This design was run with a modified .lib file in place of the original IHP SG13G2 PDK's. Gate delays, capacitances and power were changed (see the excerpt below), so these are not the results of the original IHP SG13G2. The PDK's .lef, .gds and wire RC files are unchanged.

## config.mk

```make
export PLATFORM = ihp-sg13g2
export DESIGN_NAME = prog_timer_flat
export DESIGN_NICKNAME = d
export VERILOG_FILES = /design/src/rtl/prog_timer_if.sv /design/src/rtl/prog_timer.sv /design/src/flat_wrapper.sv
export SDC_FILE = /design/constraint.sdc
export NUM_CORES = 1
export LEC_CHECK = 0
export ABC_AREA = 1
export BUFFER_PORTS_ARGS = -buffer_cell sg13g2_buf_2
export CORE_MARGIN = 24
export CORE_UTILIZATION = 54
export DETAILED_ROUTE_END_ITERATION = 10
export GPL_ROUTABILITY_DRIVEN = 0
export LIB_FILES = /design/modified/sg13g2_stdcell_typ_1p20V_25C.lib
export PLACE_DENSITY = 0.77
export RECOVER_POWER = 50
export SYNTH_ARGS = -nofsm -noshare
export SYNTH_HDL_FRONTEND = slang
export SYNTH_SLANG_ARGS = --single-unit
```

## constraint.sdc

```tcl
create_clock -name clock -period 1.1 [get_ports clock]
set_input_delay 0.055 -clock clock [delete_from_list [all_inputs] [get_ports clock]]
set_output_delay 0.055 -clock clock [all_outputs]
set_load 0.02 [all_outputs]
```

## src/rtl/prog_timer_if.sv

```systemverilog
// Handshake bundle between a timer client and prog_timer. The master drives
// the load/run/abort controls, and the timer (slave) returns its status.
interface prog_timer_if #(
    parameter int COUNT_W = 4
) ();
    logic [COUNT_W-1:0] value;
    logic               start;
    logic               abort;
    logic               auto_reload;
    logic               one_hz_enable;
    logic               two_hz_enable;
    logic               busy;
    logic               expired;
    logic               done;
    logic [COUNT_W-1:0] remaining;

    modport master (
        output value, start, abort, auto_reload,
        input  one_hz_enable, two_hz_enable, busy, expired, done, remaining
    );

    modport slave (
        input  value, start, abort, auto_reload,
        output one_hz_enable, two_hz_enable, busy, expired, done, remaining
    );
endinterface

```

## src/rtl/prog_timer.sv

```systemverilog
// Programmable countdown timer with free-running 1 Hz / 2 Hz prescalers.
// Optional macro TIMER_ALIGN_EN: an accepted start also clears both prescalers.
module prog_timer #(
    parameter int ONE_HZ_MAX = 100_000_000,
    parameter int TWO_HZ_MAX = 50_000_000,
    parameter int COUNT_W    = 4
) (
    input  logic        clock,
    input  logic        reset,
    prog_timer_if.slave tmr
);

    localparam int P1_W = (ONE_HZ_MAX > 1) ? $clog2(ONE_HZ_MAX) : 1;
    localparam int P2_W = (TWO_HZ_MAX > 1) ? $clog2(TWO_HZ_MAX) : 1;
    localparam logic [P1_W-1:0] P1_LAST = P1_W'(ONE_HZ_MAX - 1);
    localparam logic [P2_W-1:0] P2_LAST = P2_W'(TWO_HZ_MAX - 1);

    typedef enum logic [1:0] {
        ST_IDLE = 2'd0,
        ST_RUN  = 2'd1,
        ST_DONE = 2'd2
    } state_t;

    state_t             state_q, state_d;
    logic [P1_W-1:0]    pre1_q, pre1_d;
    logic [P2_W-1:0]    pre2_q, pre2_d;
    logic               one_hz_q, one_hz_d;
    logic               two_hz_q, two_hz_d;
    logic [COUNT_W-1:0] remaining_q, remaining_d;
    logic [COUNT_W-1:0] reload_q, reload_d;
    logic               periodic_q, periodic_d;
    logic               done_q, done_d;
    logic               expired_q, expired_d;
    logic               busy_q, busy_d;
    logic               start_acc_s;
    logic               align_clr_s;

    // abort outranks start, so a start in the same cycle as abort is dropped
    assign start_acc_s = tmr.start & ~tmr.abort;

`ifdef TIMER_ALIGN_EN
    assign align_clr_s = start_acc_s;
`else
    assign align_clr_s = 1'b0;
`endif

    // 1 Hz prescaler next state; the enable register is cleared on alignment
    // too, so no stale pulse can land right after an aligned start.
    always_comb begin
        pre1_d   = pre1_q;
        one_hz_d = 1'b0;
        if (align_clr_s) begin
            pre1_d   = {P1_W{1'b0}};
            one_hz_d = 1'b0;
        end else if (pre1_q == P1_LAST) begin
            pre1_d   = {P1_W{1'b0}};
            one_hz_d = 1'b1;
        end else begin
            pre1_d   = pre1_q + P1_W'(1);
            one_hz_d = 1'b0;
        end
    end

    // 2 Hz prescaler next state
    always_comb begin
        pre2_d   = pre2_q;
        two_hz_d = 1'b0;
        if (align_clr_s) begin
            pre2_d   = {P2_W{1'b0}};
            two_hz_d = 1'b0;
        end else if (pre2_q == P2_LAST) begin
            pre2_d   = {P2_W{1'b0}};
            two_hz_d = 1'b1;
        end else begin
            pre2_d   = pre2_q + P2_W'(1);
            two_hz_d = 1'b0;
        end
    end

    // Controller next state: abort, then start, then the 1 Hz tick
    always_comb begin
        state_d     = state_q;
        remaining_d = remaining_q;
        reload_d    = reload_q;
        periodic_d  = periodic_q;
        done_d      = done_q;
        expired_d   = 1'b0;
        if (tmr.abort) begin
            state_d     = ST_IDLE;
            remaining_d = {COUNT_W{1'b0}};
            done_d      = 1'b0;
        end else if (tmr.start) begin
            state_d     = ST_RUN;
            remaining_d = tmr.value;
            reload_d    = tmr.value;
            periodic_d  = tmr.auto_reload;
            done_d      = 1'b0;
        end else begin
            case (state_q)
                ST_RUN: begin
                    if (!one_hz_q) begin
                        state_d = ST_RUN;
                    end else if (remaining_q != {COUNT_W{1'b0}}) begin
                        remaining_d = remaining_q - COUNT_W'(1);
                    end else begin
                        expired_d = 1'b1;
                        if (periodic_q) begin
                            remaining_d = reload_q;
                        end else begin
                            done_d  = 1'b1;
                            state_d = ST_DONE;
                        end
                    end
                end
                ST_IDLE: state_d = ST_IDLE;
                ST_DONE: state_d = ST_DONE;
                default: begin
                    state_d     = ST_IDLE;
                    remaining_d = {COUNT_W{1'b0}};
                    done_d      = 1'b0;
                end
            endcase
        end
        busy_d = (state_d == ST_RUN);
    end

    // State and output registers with synchronous active-low reset
    always_ff @(posedge clock) begin
        if (!reset) begin
            state_q     <= ST_IDLE;
            pre1_q      <= {P1_W{1'b0}};
            pre2_q      <= {P2_W{1'b0}};
            one_hz_q    <= 1'b0;
            two_hz_q    <= 1'b0;
            remaining_q <= {COUNT_W{1'b0}};
            reload_q    <= {COUNT_W{1'b0}};
            periodic_q  <= 1'b0;
            done_q      <= 1'b0;
            expired_q   <= 1'b0;
            busy_q      <= 1'b0;
        end else begin
            state_q     <= state_d;
            pre1_q      <= pre1_d;
            pre2_q      <= pre2_d;
            one_hz_q    <= one_hz_d;
            two_hz_q    <= two_hz_d;
            remaining_q <= remaining_d;
            reload_q    <= reload_d;
            periodic_q  <= periodic_d;
            done_q      <= done_d;
            expired_q   <= expired_d;
            busy_q      <= busy_d;
        end
    end

    assign tmr.one_hz_enable = one_hz_q;
    assign tmr.two_hz_enable = two_hz_q;
    assign tmr.busy          = busy_q;
    assign tmr.expired       = expired_q;
    assign tmr.done          = done_q;
    assign tmr.remaining     = remaining_q;

endmodule
```

## src/flat_wrapper.sv

```systemverilog
// flat-port wrapper written by rule: the top's interface ports become plain ports
module prog_timer_flat 
#(
    parameter int ONE_HZ_MAX = 100_000_000,
    parameter int TWO_HZ_MAX = 50_000_000,
    parameter int COUNT_W    = 4
)
  (clock, reset, tmr_value, tmr_start, tmr_abort, tmr_auto_reload, tmr_one_hz_enable, tmr_two_hz_enable, tmr_busy, tmr_expired, tmr_done, tmr_remaining);
  prog_timer_if #(.COUNT_W(COUNT_W)) tmr_i ();
  input  logic clock;
  input  logic reset;
  input wire logic [$bits(tmr_i.value)-1:0] tmr_value;
  input wire logic [$bits(tmr_i.start)-1:0] tmr_start;
  input wire logic [$bits(tmr_i.abort)-1:0] tmr_abort;
  input wire logic [$bits(tmr_i.auto_reload)-1:0] tmr_auto_reload;
  output wire logic [$bits(tmr_i.one_hz_enable)-1:0] tmr_one_hz_enable;
  output wire logic [$bits(tmr_i.two_hz_enable)-1:0] tmr_two_hz_enable;
  output wire logic [$bits(tmr_i.busy)-1:0] tmr_busy;
  output wire logic [$bits(tmr_i.expired)-1:0] tmr_expired;
  output wire logic [$bits(tmr_i.done)-1:0] tmr_done;
  output wire logic [$bits(tmr_i.remaining)-1:0] tmr_remaining;
  assign tmr_i.value = tmr_value;
  assign tmr_i.start = tmr_start;
  assign tmr_i.abort = tmr_abort;
  assign tmr_i.auto_reload = tmr_auto_reload;
  assign tmr_one_hz_enable = tmr_i.one_hz_enable;
  assign tmr_two_hz_enable = tmr_i.two_hz_enable;
  assign tmr_busy = tmr_i.busy;
  assign tmr_expired = tmr_i.expired;
  assign tmr_done = tmr_i.done;
  assign tmr_remaining = tmr_i.remaining;
  prog_timer #(.ONE_HZ_MAX(ONE_HZ_MAX), .TWO_HZ_MAX(TWO_HZ_MAX), .COUNT_W(COUNT_W)) u_core (.clock(clock), .reset(reset), .tmr(tmr_i));
endmodule
```

## ihp-sg13g2_excerpts/config.mk

```make
# Some lines of ihp-sg13g2/config.mk
# The design's config.mk overrides what is set with ?=.
export DONT_USE_CELLS += \
sg13g2_lgcp_1 \
sg13g2_sighold \
sg13g2_slgcp_1 \
sg13g2_dfrbp_2
export CORE_MARGIN ?= 17.5
export PLACE_DENSITY ?= 0.65
export MIN_ROUTING_LAYER    ?= Metal2
export MAX_ROUTING_LAYER    ?= Metal5
```

## ihp-sg13g2_excerpts/tech.lef

```lef
# Some lines of ihp-sg13g2/lef/sg13g2_tech.lef
LAYER Metal1
  TYPE ROUTING ;
  DIRECTION HORIZONTAL ;
  PITCH 0.42 ;
  WIDTH 0.16 ;
END Metal1
LAYER Metal2
  TYPE ROUTING ;
  DIRECTION VERTICAL ;
  PITCH 0.48 ;
  WIDTH 0.20 ;
END Metal2
LAYER Metal3
  TYPE ROUTING ;
  DIRECTION HORIZONTAL ;
  PITCH 0.42 ;
  WIDTH 0.20 ;
END Metal3
LAYER Metal4
  TYPE ROUTING ;
  DIRECTION VERTICAL ;
  PITCH 0.48 ;
  WIDTH 0.20 ;
END Metal4
LAYER Metal5
  TYPE ROUTING ;
  DIRECTION HORIZONTAL ;
  PITCH 0.42 ;
  WIDTH 0.20 ;
END Metal5
# Some lines of ihp-sg13g2/lef/sg13g2_stdcell.lef
SITE CoreSite
  CLASS CORE ;
  SIZE 0.48 BY 3.78 ;
END CoreSite
```

## ihp-sg13g2_excerpts/setRC.tcl

```tcl
# Some lines of ihp-sg13g2/setRC.tcl
# Resistance in kohm and capacitance in pF, per um of wire. Final timing uses extracted values instead.
set_layer_rc -layer Metal2 -resistance 2.53519E-03 -capacitance 1.69121E-04
set_layer_rc -layer Metal3 -resistance 1.54329E-03 -capacitance 1.82832E-04
set_layer_rc -layer Metal4 -resistance 6.31424E-04 -capacitance 1.66454E-04
set_layer_rc -layer Metal5 -resistance 6.84051E-04 -capacitance 8.57431E-05
set_wire_rc -signal -resistance 2.07259E-03 -capacitance 1.73072E-04
set_wire_rc -clock -resistance 2.48603E-03 -capacitance 1.44812E-04
```

## ihp-sg13g2_excerpts/modified/cells.lib

```liberty
/* modified .lib: these are not the original PDK's values */
/* Excerpt of the modified library that the flow read. It holds, for a selection of cell families,
   the type with the most total area after synthesis (run 1). Some cells of the worst setup path
   after synthesis (run 1) are included. Delay tables are given for some arcs of that path, cut to
   the rows and columns near its slews and loads. The other tables are samples, cut to their first
   index points. Everything else is left out. */
/* /design/modified/sg13g2_stdcell_typ_1p20V_25C.lib (modified) */
library (sg13g2_stdcell_typ_1p20V_25C) {
  delay_model : table_lookup;
  capacitive_load_unit (1,pf);
  leakage_power_unit : "1pW";
  time_unit : "1ns";
  voltage_unit : "1V";
  nom_voltage : 1.2;
  power_lut_template (POWER_7x7ds1) {
    variable_1 : input_transition_time;
    variable_2 : total_output_net_capacitance;
  }
  lu_table_template (TIMING_DELAY_7x7ds1) {
    variable_1 : input_net_transition;
    variable_2 : total_output_net_capacitance;
  }
  power_lut_template (passive_POWER_7x1ds1) {
    variable_1 : input_transition_time;
  }
  cell (sg13g2_a21o_1) {
    area : 12.7008;
    cell_leakage_power : 136.135;
    pin (X) {
      direction : "output";
      function : "((A1*A2)+B1)";
      timing () {
        related_pin : "A1";
        timing_sense : positive_unate;
        timing_type : combinational;
        cell_rise (TIMING_DELAY_7x7ds1) {
          index_1 ("0.0186, 0.0966");
          index_2 ("0.001, 0.0234");
          values ( \
            "0.0605765, 0.113595", \
            "0.0874822, 0.140594" \
          );
        }
      }
    }
    pin (A1) {
      direction : "input";
      capacitance : 0.00364156;
    }
    pin (A2) {
      direction : "input";
      capacitance : 0.00376184;
    }
    pin (B1) {
      direction : "input";
      capacitance : 0.00352638;
    }
  }
  cell (sg13g2_and3_1) {
    area : 12.7008;
    cell_leakage_power : 145.195;
    pin (X) {
      direction : "output";
      function : "(A*B*C)";
      timing () {
        related_pin : "A";
        timing_sense : positive_unate;
        timing_type : combinational;
        cell_rise (TIMING_DELAY_7x7ds1) {
          index_1 ("0.0186, 0.0966");
          index_2 ("0.001, 0.0234, 0.039");
          values ( \
            "0.0665263, 0.122476, 0.155009", \
            "0.090058, 0.146385, 0.179131" \
          );
        }
      }
    }
    pin (A) {
      direction : "input";
      capacitance : 0.00344858;
    }
    pin (B) {
      direction : "input";
      capacitance : 0.0034196;
    }
    pin (C) {
      direction : "input";
      capacitance : 0.00343057;
    }
  }
  cell (sg13g2_buf_1) {
    area : 7.2576;
    cell_leakage_power : 137.896;
    pin (X) {
      direction : "output";
      function : "A";
      timing () {
        related_pin : "A";
        timing_sense : positive_unate;
        timing_type : combinational;
        cell_rise (TIMING_DELAY_7x7ds1) {
          index_1 ("0.0186, 0.0966, 0.174");
          index_2 ("0.001, 0.0234");
          values ( \
            "0.0288265, 0.0668827", \
            "0.0481251, 0.0865522", \
            "0.060197, 0.0990518" \
          );
        }
      }
    }
    pin (A) {
      direction : "input";
      capacitance : 0.00228602;
    }
  }
  cell (sg13g2_dfrbpq_1) {
    area : 48.9888;
    cell_leakage_power : 479.885;
    pin (Q) {
      direction : "output";
      function : "IQ";
      timing () {
        related_pin : "CLK";
        timing_sense : non_unate;
        timing_type : rising_edge;
        cell_rise (TIMING_DELAY_7x7ds1) {
          index_1 ("0.0186, 0.0966");
          index_2 ("0.001, 0.0234, 0.039");
          values ( \
            "0.103166, 0.146227, 0.174816", \
            "0.127963, 0.171403, 0.200068" \
          );
        }
      }
    }
    pin (CLK) {
      direction : "input";
      capacitance : 0.00304665;
      internal_power () {
        rise_power (passive_POWER_7x1ds1) {
          index_1 ("0.0186, 0.0966, 0.174");
          values ( \
            "0.00695948, 0.00671611, 0.00673275" \
          );
        }
      }
    }
    pin (D) {
      direction : "input";
      capacitance : 0.00156158;
    }
    pin (RESET_B) {
      direction : "input";
      capacitance : 0.00559533;
    }
    ff (IQ,IQN) {
      clear : "RESET_B'";
      clocked_on : "CLK";
      next_state : "D";
    }
  }
  cell (sg13g2_inv_1) {
    area : 5.4432;
    cell_leakage_power : 98.285;
    pin (Y) {
      direction : "output";
      function : "!(A)";
      timing () {
        related_pin : "A";
        timing_sense : negative_unate;
        timing_type : combinational;
        cell_rise (TIMING_DELAY_7x7ds1) {
          index_1 ("0.0186, 0.0966, 0.174, 0.3294");
          index_2 ("0.001, 0.0234, 0.039");
          values ( \
            "0.0185082, 0.0764072, 0.115323", \
            "0.0358501, 0.114641, 0.155108", \
            "0.0445134, 0.144927, 0.190113", \
            "0.055305, 0.191778, 0.248773" \
          );
        }
      }
      internal_power () {
        related_pin : "A";
        rise_power (POWER_7x7ds1) {
          index_1 ("0.0186, 0.0966, 0.174");
          index_2 ("0.001, 0.0234, 0.039");
          values ( \
            "0.000880655, 0.00113247, 0.001129", \
            "0.000880394, 0.000992293, 0.00103676", \
            "0.000986812, 0.000959987, 0.000986847" \
          );
        }
      }
    }
    pin (A) {
      direction : "input";
      capacitance : 0.00387106;
    }
  }
  cell (sg13g2_inv_2) {
    area : 7.2576;
    pin (Y) {
      direction : "output";
      function : "!(A)";
      timing () {
        related_pin : "A";
        timing_sense : negative_unate;
        timing_type : combinational;
        cell_rise (TIMING_DELAY_7x7ds1) {
          index_1 ("0.0186, 0.0966, 0.174");
          index_2 ("0.001, 0.0468");
          values ( \
            "0.0160936, 0.0758719", \
            "0.0302971, 0.114044", \
            "0.0371939, 0.144095" \
          );
        }
      }
    }
    pin (A) {
      direction : "input";
      capacitance : 0.00766109;
    }
  }
  cell (sg13g2_nand2_1) {
    area : 7.2576;
    cell_leakage_power : 64.184;
    pin (Y) {
      direction : "output";
      function : "!(A*B)";
      internal_power () {
        related_pin : "B";
        rise_power (POWER_7x7ds1) {
          index_1 ("0.0186, 0.0966");
          index_2 ("0.001, 0.0234");
          values ( \
            "0.000997438, 0.00107288", \
            "0.000919433, 0.00100327" \
          );
        }
      }
    }
    pin (A) {
      direction : "input";
      capacitance : 0.00328996;
    }
    pin (B) {
      direction : "input";
      capacitance : 0.00339506;
    }
  }
  cell (sg13g2_nand3_1) {
    area : 9.072;
    pin (Y) {
      direction : "output";
      function : "!(A*B*C)";
      timing () {
        related_pin : "A";
        timing_sense : negative_unate;
        timing_type : combinational;
        cell_fall (TIMING_DELAY_7x7ds1) {
          index_1 ("0.0186, 0.0966, 0.174");
          index_2 ("0.001, 0.0234, 0.039");
          values ( \
            "0.0232827, 0.0955288, 0.144852", \
            "0.0367929, 0.115053, 0.164657", \
            "0.0453856, 0.133734, 0.18432" \
          );
        }
      }
    }
    pin (A) {
      direction : "input";
      capacitance : 0.00328294;
    }
    pin (B) {
      direction : "input";
      capacitance : 0.00343082;
    }
    pin (C) {
      direction : "input";
      capacitance : 0.00339625;
    }
  }
  cell (sg13g2_nand4_1) {
    area : 10.8864;
    pin (Y) {
      direction : "output";
      function : "!(A*B*C*D)";
      timing () {
        related_pin : "A";
        timing_sense : negative_unate;
        timing_type : combinational;
        cell_fall (TIMING_DELAY_7x7ds1) {
          index_1 ("0.0186, 0.0966");
          index_2 ("0.001, 0.0234");
          values ( \
            "0.0302854, 0.125191", \
            "0.0441404, 0.142836" \
          );
        }
      }
    }
    pin (A) {
      direction : "input";
      capacitance : 0.00327297;
    }
    pin (B) {
      direction : "input";
      capacitance : 0.00343179;
    }
    pin (C) {
      direction : "input";
      capacitance : 0.00345314;
    }
    pin (D) {
      direction : "input";
      capacitance : 0.00341925;
    }
  }
  cell (sg13g2_nor2_2) {
    area : 10.8864;
    pin (Y) {
      direction : "output";
      function : "!(A+B)";
      timing () {
        related_pin : "B";
        timing_sense : negative_unate;
        timing_type : combinational;
        cell_rise (TIMING_DELAY_7x7ds1) {
          index_1 ("0.0966, 0.174");
          index_2 ("0.001, 0.0234");
          values ( \
            "0.047974, 0.123915", \
            "0.0577958, 0.1503" \
          );
        }
      }
    }
    pin (A) {
      direction : "input";
      capacitance : 0.00702202;
    }
    pin (B) {
      direction : "input";
      capacitance : 0.00678123;
    }
  }
  cell (sg13g2_nor4_1) {
    area : 10.8864;
    cell_leakage_power : 108.74;
    pin (Y) {
      direction : "output";
      function : "!(A+B+C+D)";
    }
    pin (A) {
      direction : "input";
      capacitance : 0.00361397;
    }
    pin (B) {
      direction : "input";
      capacitance : 0.00363363;
    }
    pin (C) {
      direction : "input";
      capacitance : 0.00359652;
    }
    pin (D) {
      direction : "input";
      capacitance : 0.00342743;
    }
  }
  cell (sg13g2_o21ai_1) {
    area : 9.072;
    cell_leakage_power : 184.894;
    pin (Y) {
      direction : "output";
      function : "!((A1+A2)*B1)";
      timing () {
        related_pin : "A1";
        timing_sense : negative_unate;
        timing_type : combinational;
        cell_rise (TIMING_DELAY_7x7ds1) {
          index_1 ("0.0186, 0.0966, 0.174");
          index_2 ("0.001, 0.0234");
          values ( \
            "0.0668415, 0.223627", \
            "0.0953483, 0.256032", \
            "0.113884, 0.283765" \
          );
        }
      }
    }
    pin (A1) {
      direction : "input";
      capacitance : 0.00509104;
    }
    pin (A2) {
      direction : "input";
      capacitance : 0.00504431;
    }
    pin (B1) {
      direction : "input";
      capacitance : 0.00484654;
    }
  }
  cell (sg13g2_or2_1) {
    area : 9.072;
    cell_leakage_power : 85.0223;
    pin (X) {
      direction : "output";
      function : "(A+B)";
      timing () {
        related_pin : "A";
        timing_sense : positive_unate;
        timing_type : combinational;
        cell_rise (TIMING_DELAY_7x7ds1) {
          index_1 ("0.0186, 0.0966");
          index_2 ("0.001, 0.0234");
          values ( \
            "0.0383294, 0.0831919", \
            "0.0636007, 0.108819" \
          );
        }
      }
    }
    pin (A) {
      direction : "input";
      capacitance : 0.00249344;
    }
    pin (B) {
      direction : "input";
      capacitance : 0.00232009;
    }
  }
  cell (sg13g2_tiehi) {
    area : 7.2576;
    cell_leakage_power : 72.002;
    pin (L_HI) {
      direction : "output";
      function : "1";
    }
  }
  cell (sg13g2_xnor2_1) {
    area : 14.5152;
    cell_leakage_power : 144.128;
    pin (Y) {
      direction : "output";
      function : "!(A^B)";
      timing () {
        related_pin : "A";
        timing_sense : non_unate;
        timing_type : combinational;
        cell_rise (TIMING_DELAY_7x7ds1) {
          index_1 ("0.0186, 0.0966");
          index_2 ("0.001, 0.0234, 0.039");
          values ( \
            "0.041341, 0.141675, 0.210024", \
            "0.0622727, 0.166123, 0.234748" \
          );
        }
      }
    }
    pin (A) {
      direction : "input";
      capacitance : 0.00624019;
    }
    pin (B) {
      direction : "input";
      capacitance : 0.00564802;
    }
  }
}
```

# results with the modified .lib
Word level (Yosys, flattened, before mapping). Cells that the tools add are included.

Register bits: 69. Input bits: 9. Output and inout bits: 9.

$add $sub $neg: 3. Eq/ne operators: 11. Multiplexer cells: 18. Bitwise gates (word level): 5. Reduce and logical (&&, ||, !) cells: 11.

Operator list (number): adder 27 x 1 -> 27 bit (second input constant) (1); == test 27 bit (second input constant) (1); adder 26 x 1 -> 26 bit (second input constant) (1); == test 26 bit (second input constant) (1); 2-to-1 mux 4 bit (4); 2-to-1 mux 2 bit (5); case mux 4 bit (2 select lines) (1); OR reduction 2 bit (4); 2-to-1 mux 1 bit (6); inverter 1 bit (5); OR reduction 5 bit (1); == test 2 x 1 -> 1 bit (second input constant) (2); inequality test 2 x 1 -> 1 bit (second input constant) (2); inequality test 2 bit (second input constant) (2); inequality test 4 x 2 -> 1 bit (second input constant) (1); case mux 2 bit (2 select lines) (1); AND reduction 4 bit (1); nonzero test 4 bit (1); subtractor 4 x 1 -> 4 bit (second input constant) (1); inequality test 3 x 2 -> 1 bit (second input constant) (1); AND reduction 3 bit (1); OR reduction 3 bit (1); == test 2 bit (second input constant) (1); logical NOT 2 bit (1); other kinds (2) (2).

Longest topological paths before layout. Gate-level depths: netlist (run 1).

Word-level depth: 7. Gate-level depth with buffers: 16. Mapped depth without buffers: 15.

Worst setup path after synthesis (run 1). No wires, ideal clock.

Path type: reg2reg. Start: register u_core.pre2_q[1]. End: register u_core.pre2_q[21]. Setup time: 0.075 ns. Arrival: 1.055 ns. Slack: -0.031 ns. Cell stages (with the launch flop): 15. Clock period less this slack: 1.131 ns. Cells stage by stage: dfrbpq_1 nand4_1 inv_1 nand4_1 inv_2 nand4_1 inv_1 nand4_1 inv_2 nand4_1 nor2_2 nand3_1 nand2_1 nand3_1 inv_1.

Word-level cells in the longest chain between the ends: 2. Elaborated cells between the ends (all ways): 3. Those cells by class: add/sub (1); eq/ne (1); reduce/logical (1).

RTL lines: from (decl) (line prog_timer.sv:26) `logic [P2_W-1:0] pre2_q, pre2_d;`; from (signal assigned) (line prog_timer.sv:132) `pre2_q <= {P2_W{1'b0}};`; from (signal assigned) (line prog_timer.sv:144) `pre2_q <= pre2_d;`; parallel branches: the longest is 2 deep, another holds adder 26 x 1 -> 26 bit.

Several ways; the timed one is not identified. A chain may end at the register's enable or synchronous reset.

Worst setup path after layout (run 1).
Start: register u_core.pre2_q[0]. End: register u_core.pre2_q[22].

The elaborated chain is that of the path after synthesis.

Use of the excerpt's cells after synthesis (run 1).
Instances and area: dfrbpq_1 (number 68, total area 3331.2 µm²); inv_1 (number 140, total area 762.0 µm²); nand2_1 (number 91, total area 660.4 µm²); nand3_1 (number 61, total area 553.4 µm²); nand4_1 (number 23, total area 250.4 µm²); o21ai_1 (number 13, total area 117.9 µm²); nor4_1 (number 10, total area 108.9 µm²); a21o_1 (number 5, total area 63.5 µm²); buf_1 (number 5, total area 36.3 µm²); inv_2 (number 2, total area 14.5 µm²); xnor2_1 (number 1, total area 14.5 µm²); and3_1 (number 1, total area 12.7 µm²); nor2_2 (number 1, total area 10.9 µm²); or2_1 (number 1, total area 9.1 µm²); tiehi (number 1, total area 7.3 µm²); other types (10) (number 55, total area 511.7 µm²); total (number 478, total area 6464.7 µm²).

Slew, load and delay along the worst setup path after synthesis (run 1). No wires, ideal clock.

Path type: reg2reg. Launch clock arrival: 0.0000 ns.

Arcs: dfrbpq_1 (timing arc CLK -> Q, edge in and out rise -> rise, slew at the input 0.0000 ns, fanout 4, output load 0.0132 pF, cell delay 0.1207 ns); nand4_1 (timing arc B -> Y, edge in and out rise -> fall, slew at the input 0.0423 ns, fanout 4, output load 0.0138 pF, cell delay 0.0964 ns); inv_1 (timing arc A -> Y, edge in and out fall -> rise, slew at the input 0.0984 ns, fanout 1, output load 0.0033 pF, cell delay 0.0442 ns); nand4_1 (timing arc A -> Y, edge in and out rise -> fall, slew at the input 0.0342 ns, fanout 3, output load 0.0141 pF, cell delay 0.0890 ns); inv_2 (timing arc A -> Y, edge in and out fall -> rise, slew at the input 0.0997 ns, fanout 4, output load 0.0135 pF, cell delay 0.0537 ns); nand4_1 (timing arc A -> Y, edge in and out rise -> fall, slew at the input 0.0438 ns, fanout 4, output load 0.0138 pF, cell delay 0.0897 ns); inv_1 (timing arc A -> Y, edge in and out fall -> rise, slew at the input 0.0984 ns, fanout 1, output load 0.0033 pF, cell delay 0.0442 ns); nand4_1 (timing arc A -> Y, edge in and out rise -> fall, slew at the input 0.0342 ns, fanout 5, output load 0.0209 pF, cell delay 0.1181 ns); inv_2 (timing arc A -> Y, edge in and out fall -> rise, slew at the input 0.1369 ns, fanout 2, output load 0.0066 pF, cell delay 0.0456 ns); nand4_1 (timing arc A -> Y, edge in and out rise -> fall, slew at the input 0.0371 ns, fanout 4, output load 0.0169 pF, cell delay 0.1016 ns); nor2_2 (timing arc B -> Y, edge in and out fall -> rise, slew at the input 0.1152 ns, fanout 6, output load 0.0206 pF, cell delay 0.1202 ns); nand3_1 (timing arc A -> Y, edge in and out rise -> fall, slew at the input 0.1058 ns, fanout 2, output load 0.0066 pF, cell delay 0.0575 ns); nand2_1 (timing arc A -> Y, edge in and out fall -> rise, slew at the input 0.0482 ns, fanout 1, output load 0.0033 pF, cell delay 0.0202 ns); nand3_1 (timing arc A -> Y, edge in and out rise -> fall, slew at the input 0.0160 ns, fanout 1, output load 0.0038 pF, cell delay 0.0318 ns); inv_1 (timing arc A -> Y, edge in and out fall -> rise, slew at the input 0.0299 ns, fanout 1, output load 0.0016 pF, cell delay 0.0225 ns).

Arrival: 1.0555 ns. Required time: 1.0246 ns. Slack: -0.0308 ns.

# results with the modified .lib
==> results of run 1 <==
[final timing paths]
path,startpoint,end,slack [ps],depth (start not counted)
hold / removal,tmr_value[1],u_core.reload_q[1]$_SDFFE_PN0P_,20,4
setup / recovery,u_core.pre2_q[0]$_SDFF_PP0_,u_core.pre2_q[22]$_SDFF_PP0_,100,15
setup reg to reg,u_core.pre2_q[0]$_SDFF_PP0_,u_core.pre2_q[22]$_SDFF_PP0_,100,15
hold reg to reg,u_core.pre1_q[6]$_SDFF_PP0_,u_core.pre1_q[6]$_SDFF_PP0_,210,3
[per-stage QoR]
stage                     instance area, um2  worst slack [ps]  hold slack, ps
after floorplan                         6955            -26.39           148.9
after global placement                  7192             75.05           180.8
after detailed placement                7192             59.58           179.3
after CTS                               7731             49.07           5.915
after global routing                    7807          -0.03253           5.106
final                                   7807             98.77           18.26
[registers in the layout, summed over array words and instances, names as in the netlist]
| name | count |
|---|---|
| u_core.state_q | 2 |
| u_core.tmr.remaining | 4 |
| u_core.tmr.expired | 1 |
| u_core.reload_q | 4 |
| u_core.tmr.done | 1 |
| u_core.tmr.one_hz_enable | 1 |
| u_core.periodic_q | 1 |
| u_core.tmr.two_hz_enable | 1 |
| u_core.pre2_q | 26 |
| u_core.pre1_q | 27 |
[metal layers]
metal / part of all wire / routed length (um)
Metal5: 0.0010 / 10
Metal3: 0.42 / 4059
Metal4: 0.022 / 208
Metal2: 0.55 / 5335
[final cells by class]
cell class / instances / area (um2) / share of cell area
Timing Repair Buffer: 46 / 372.0 / 0.04764
Multi-Input combinational cell: 260 / 2299 / 0.2944
Inverter: 142 / 778.4 / 0.09970
Sequential cell: 68 / 3342 / 0.4281
Tie cell: 68 / 493.5 / 0.06321
Clock buffer: 32 / 522.5 / 0.06693
[logic make-up (layout without fill, tap and decap cells)]
| family | count (synthesis) | in the layout | share of synthesized area |
|---|---|---|---|
| buffers and inverters | 149 | 220 | 0.1308 |
| AND/OR/NAND/NOR | 239 | 239 | 0.3180 |
| AO/OA/AOI/OAI | 19 | 19 | 0.03031 |
| XOR/XNOR | 2 | 2 | 0.004491 |
| other | 1 | 68 | 0.001123 |
| flip-flops | 68 | 68 | 0.5153 |
[power breakdown]
| part | internal (mW) | switching (mW) |
|---|---|---|
| sequential | 2.14 | 0.0152 |
| clock | 0.795 | 0.730 |
| combinational | 0.0287 | 0.118 |
[cell usage in the layout (no fill, tap or decap), drive strengths merged]
cell type	instances
nand2	91
o21ai	13
or2	1
nand4	23
xor2	1
a221oi	1
and2	1
a21o	5
buf	76
tiehi	68
dlygate4sd3	2
nand2b	35
inv	142
nor2b	3
nand3b	1
nor2	10
nor3	2
and3	1
nor4	10
dfrbpq	68
nand3	61
xnor2	1
[worst min-delay path, cell delays in order]
cell and delay (ps):
buf_2 40, nand2b_1 40, nand3_1 20, inv_1 20
[Yosys cell counts (2+ instances only)]
library cell / instances / area, um2
nor2_1: 9 / 65.32
a21o_1: 5 / 63.50
inv_1: 140 / 762.0
nor4_1: 10 / 108.9
nor3_1: 2 / 18.14
nand2b_1: 35 / 317.5
nand3_1: 61 / 553.4
nand4_1: 23 / 250.4
buf_1: 5 / 36.29
nor2b_1: 3 / 27.22
o21ai_1: 13 / 117.9
inv_2: 2 / 14.52
dfrbpq_1: 68 / 3331
nand2_1: 91 / 660.4
[timing repair]
| item | CTS | global route |
|---|---|---|
| setup buffers | 0 | 6 |
| resized for setup | 0 | 11 |
| hold buffers | 1 | 1 |
| hold endpoints to repair | 4 | 1 |
| endpoints found under the setup margin | 0 | 30 |
==> flow_summary.yaml, run 1 <==
synth:
  ys_ff_latch: 68
  ys_types: 25
  synth-seq-area-share: 0.5153
  ys.flop_type: "dfrbpq_1"
  ys_warn_count: 1
  synthCells: 478
  synth_area_um2: 6465
  syn_area_per_cell_um2: 13.52
global_route:
  antenna_found_initial: 0
  gr-usage-metal3: 0.08487
  top_usage_layer: "Metal2"
  grt_pass1_vias: 3056
  grt.total_usage: 0.05773
  grt_pass1_wl_mm: 16.64
  grt.overflow.total: 0
  grt_max_degree: 17
  grt.metal2_usage: 0.1542
  metal4_usage: 0
timing:
  setup_viol: 0
  relSlewSlack: 0.8622
  drv_slew: 0
  drv_fanout: 1
  finalCriticalPeriod_ps: 1001
  fin_crit_sh: 0.9102
  fmax_mhz: 998.8
  worstMarginPinSlew_ps: 345.4
  skew_ps: 4.238
  fin_tns_setup_ps: 0
  hold_viol_final: 0
die:
  die_h_um: 157.4
  nWellTaps: 0
  die-area_um2: 24780
  start_util: 0.5606
  ios: 18
  die_x_um: 157.4
  core_area_um2: 11530
  rows: 28
worst_setup_path:
  worstPathArrival_ps: 1100
  cp-start-kind: "flip-flop"
  max_stage_delay_ps: 130
  critPathBufInv: 6
  timing.critical_path.mode_cell: "nand4_1"
  critPathSlowestCell: "dfrbpq_2"
  crit_path_cell_trace: "nand4_1, inv_1, nand4_1, inv_2, nand4_1, inv_1, nand4_1, inv_2, nand4_1, nor2_2, buf_2, nand3_1, nand2_1, nand3_1, inv_1"
  endpoint_kind: "flip-flop"
  cp_max_fo: 6
  crit_family: "simple AND/OR/NAND/NOR gates"
  crit_type: "reg -> reg"
  critPathRequiredTime_ps: 1200
finish:
  post_route_cells_drive_above_1_share: 0.08604
  nets: 612
  instances_no_fill: 616
  area.growth.synth_to_final_pct: 20.77
  fin_util: 0.6770
  diodes: 0
  fillCellCount: 601
drt:
  routed_wl_mm: 9.613
  vias: 3033
  viasPerCell: 4.924
  dr.pass1.iters: 5
  drt_iter0_drc: 172
  drc: 0
  wire_per_inst_um: 15.61
  drtAntennaViolNets: 0
placed_design:
  port_buffers: 17
  place_hpwl_mm: 7.471
  placed_cells_incl_taps: 576
power:
  ir_worst_vdd_mv: 10.99
  totalPowerFinal_mw: 3.829
  power_density_nw_per_um2: 490.4
  power_leakage_nw: 310.4
status:
  outcome: "complete, but fails checks"
  violations: "max-fanout violations"
run:
  max_cap_violations: 0
cts:
  clk_path_buf_depth: 2
  cts_buffers: 17
  cts_tree: "done"
  cts_sinks: 68
  clkTransAtPathRegs_ps: 20
  clockRootBuffer: "buf_4"
  clkLatencyLatePin_ps: 180
  cts.htree.levels: 4
hold_path:
  min_path_type: "in -> reg"
(Power assumes the default switching activity.)
==> run 2: changes to the inputs <==
--- a/config.mk
+++ b/config.mk
@@ -7,12 +7,14 @@
 export LEC_CHECK = 0
 export ABC_AREA = 1
 export BUFFER_PORTS_ARGS = -buffer_cell sg13g2_buf_2
+export CELL_PAD_IN_SITES_DETAIL_PLACEMENT = 1
+export CELL_PAD_IN_SITES_GLOBAL_PLACEMENT = 2
 export CORE_MARGIN = 24
-export CORE_UTILIZATION = 54
+export CORE_UTILIZATION = 35
 export DETAILED_ROUTE_END_ITERATION = 10
 export GPL_ROUTABILITY_DRIVEN = 0
 export LIB_FILES = /design/modified/sg13g2_stdcell_typ_1p20V_25C.lib
-export PLACE_DENSITY = 0.77
+export PLACE_DENSITY_LB_ADDON = 0.1
 export RECOVER_POWER = 50
 export SYNTH_ARGS = -nofsm -noshare
 export SYNTH_HDL_FRONTEND = slang
# results with the modified .lib
==> flow_summary.yaml, run 2 (synthesis gave the netlist of run 1 again) <==
drt:
  viasPerCell: 4.852
  dr.pass1.iters: 4
  routed-wl-metal4_um: 22
  wl_metal2_mm: 5.747
  wire_per_inst_um: 17.07
  routed_wl_mm: 10.64
  drc: 0
  drt_iter0_drc: 114
  wl_metal3_mm: 4.867
  drtAntennaViolNets: 0
  vias: 3023
global_route:
  antenna_found_initial: 0
  grt_pass1_vias: 3281
  grt.overflow.total: 0
  grt_pass1_wl_mm: 18.33
  grt_max_degree: 17
  grt.total_usage: 0.04596
finish:
  diodes: 0
  largestRegisters: "u_core.pre1_q (27), u_core.pre2_q (26)"
  largest_reg_flops: 27
  regMostFlops: "u_core.pre1_q"
  area.growth.synth_to_final_pct: 21.67
  post_route_cells_drive_above_1_share: 0.08828
  nets: 619
  fin_util: 0.4377
  mostFrequentLayoutCell: "inv_1"
  fin_area_um2: 7865
  mostFrequentLayoutCells: "138 x inv_1, 88 x nand2_1, 68 x tiehi"
  fillCellCount: 1354
worst_setup_path:
  cp-start-kind: "flip-flop"
  critPathRequiredTime_ps: 1210
  endpoint_kind: "flip-flop"
  timing.critical_path.mode_cell: "nand4_1"
  cp_max_fo: 6
  worstPathArrival_ps: 1110
  max_stage_delay_ps: 120
  critPathSlowestCell: "dfrbpq_1"
  ff2ff_path_depth: 15
  crit_type: "reg -> reg"
  cp_num_cells: 15
  crit_family: "simple AND/OR/NAND/NOR gates"
  critPathBufInv: 6
  crit_path_cell_trace: "nand4_1, inv_1, nand4_1, inv_2, nand4_1, inv_1, nand4_1, inv_2, nand4_1, nor2_2, buf_2, nand3_1, nand2_1, nand3_1, inv_1"
hold_path:
  min_path_type: "in -> reg"
  whs_path_depth: 4
die:
  ios: 18
  nWellTaps: 0
  core_area_um2: 17970
  die_x_um: 183.9
  start_util: 0.3597
  rows: 35
  die-area_um2: 33820
  die_h_um: 183.9
timing:
  setup_ws_ps: 97.99
  hold_viol_final: 0
  fmax_mhz: 998.0
  drv_slew: 0
  setup_viol: 0
  finalCriticalPeriod_ps: 1002
  relSlewSlack: 0.9100
  fin_crit_sh: 0.9109
  drv_fanout: 1
  skew_ps: 5.704
  holdWs_ps: 14.11
  rsz0062_at_grt: "true"
  worstMarginPinSlew_ps: 225.7
run:
  max_cap_violations: 0
cts:
  cts_tree: "done"
  clkTransAtPathRegs_ps: 20
  clk_path_buf_depth: 2
  clockRootBuffer: "buf_4"
  cts_sinks: 68
  cts.htree.levels: 4
  cts_buffers: 17
  clkLatencyLatePin_ps: 180
status:
  violations: "max-fanout violations"
  outcome: "complete, but fails checks"
power:
  power_leakage_nw: 725.1
  ir_worst_vdd_mv: 15.18
  power_density_nw_per_um2: 494.2
  totalPowerFinal_mw: 3.887
placed_design:
  place_ws_ps: 54.13
  port_buffers: 17
  postPlaceCellArea_um2: 7234
  place_hpwl_mm: 8.085
-- run 2: worst min-delay path, delay by kind of cell --
kind | cells | cell delay, ps
buffers and inverters | 2 | 60
and+or+nand+nor | 2 | 60
-- run 2: what timing repair did --
item | 4_1_cts | 5_1_grt
setup buffers | 0 | 10
hold endpoints to repair | 0 | 2
resized for setup | 0 | 10
setup endpoints to repair | 0 | 29
hold buffers | 0 | 1
-- run 2: path summary, 6_finish.rpt --
path              slack (ps)                          from                         endpoint
hold / removal            10                  tmr_value[1]  u_core.reload_q[1]$_SDFFE_PN0P_
setup reg to reg         100   u_core.pre2_q[2]$_SDFF_PP0_     u_core.pre2_q[22]$_SDFF_PP0_
hold reg to reg          210  u_core.pre1_q[15]$_SDFF_PP0_     u_core.pre1_q[15]$_SDFF_PP0_
setup / recovery         100   u_core.pre2_q[2]$_SDFF_PP0_     u_core.pre2_q[22]$_SDFF_PP0_
-- run 2: cell type report --
type / instances / area [um2] / area share
inverter: 142 / 780.2 / 0.09919
multi-input combinational: 260 / 2292 / 0.2913
clock buffer: 32 / 522.5 / 0.06644
sequential: 68 / 3339 / 0.4245
timing repair buffer: 53 / 439.1 / 0.05582
tie: 68 / 493.5 / 0.06275
-- run 2: where the power goes --
group	internal (mW)	switching [mW]	total [mW]
registers	2.14	0.0155	2.16
logic	0.0290	0.117	0.146
clock network	0.795	0.787	1.58
-- run 2: routing by layer --
metal / up-vias / global-route usage / part of all wire
Metal1: 1723 / - / -
Metal2: 1296 / 0.1101 / 0.54
Metal3: 4 / 0.07719 / 0.46
Metal4: 0 / 0 / 0.0021
Metal5: - / 0 / 0
-- run 2: metrics by stage --
stage                     cells  setup TNS [ps]
after floorplan             545          -98.94
after global placement      580               0
after detailed placement    580               0
after CTS                   612               0
after global routing        623          -279.5
final                       623               0
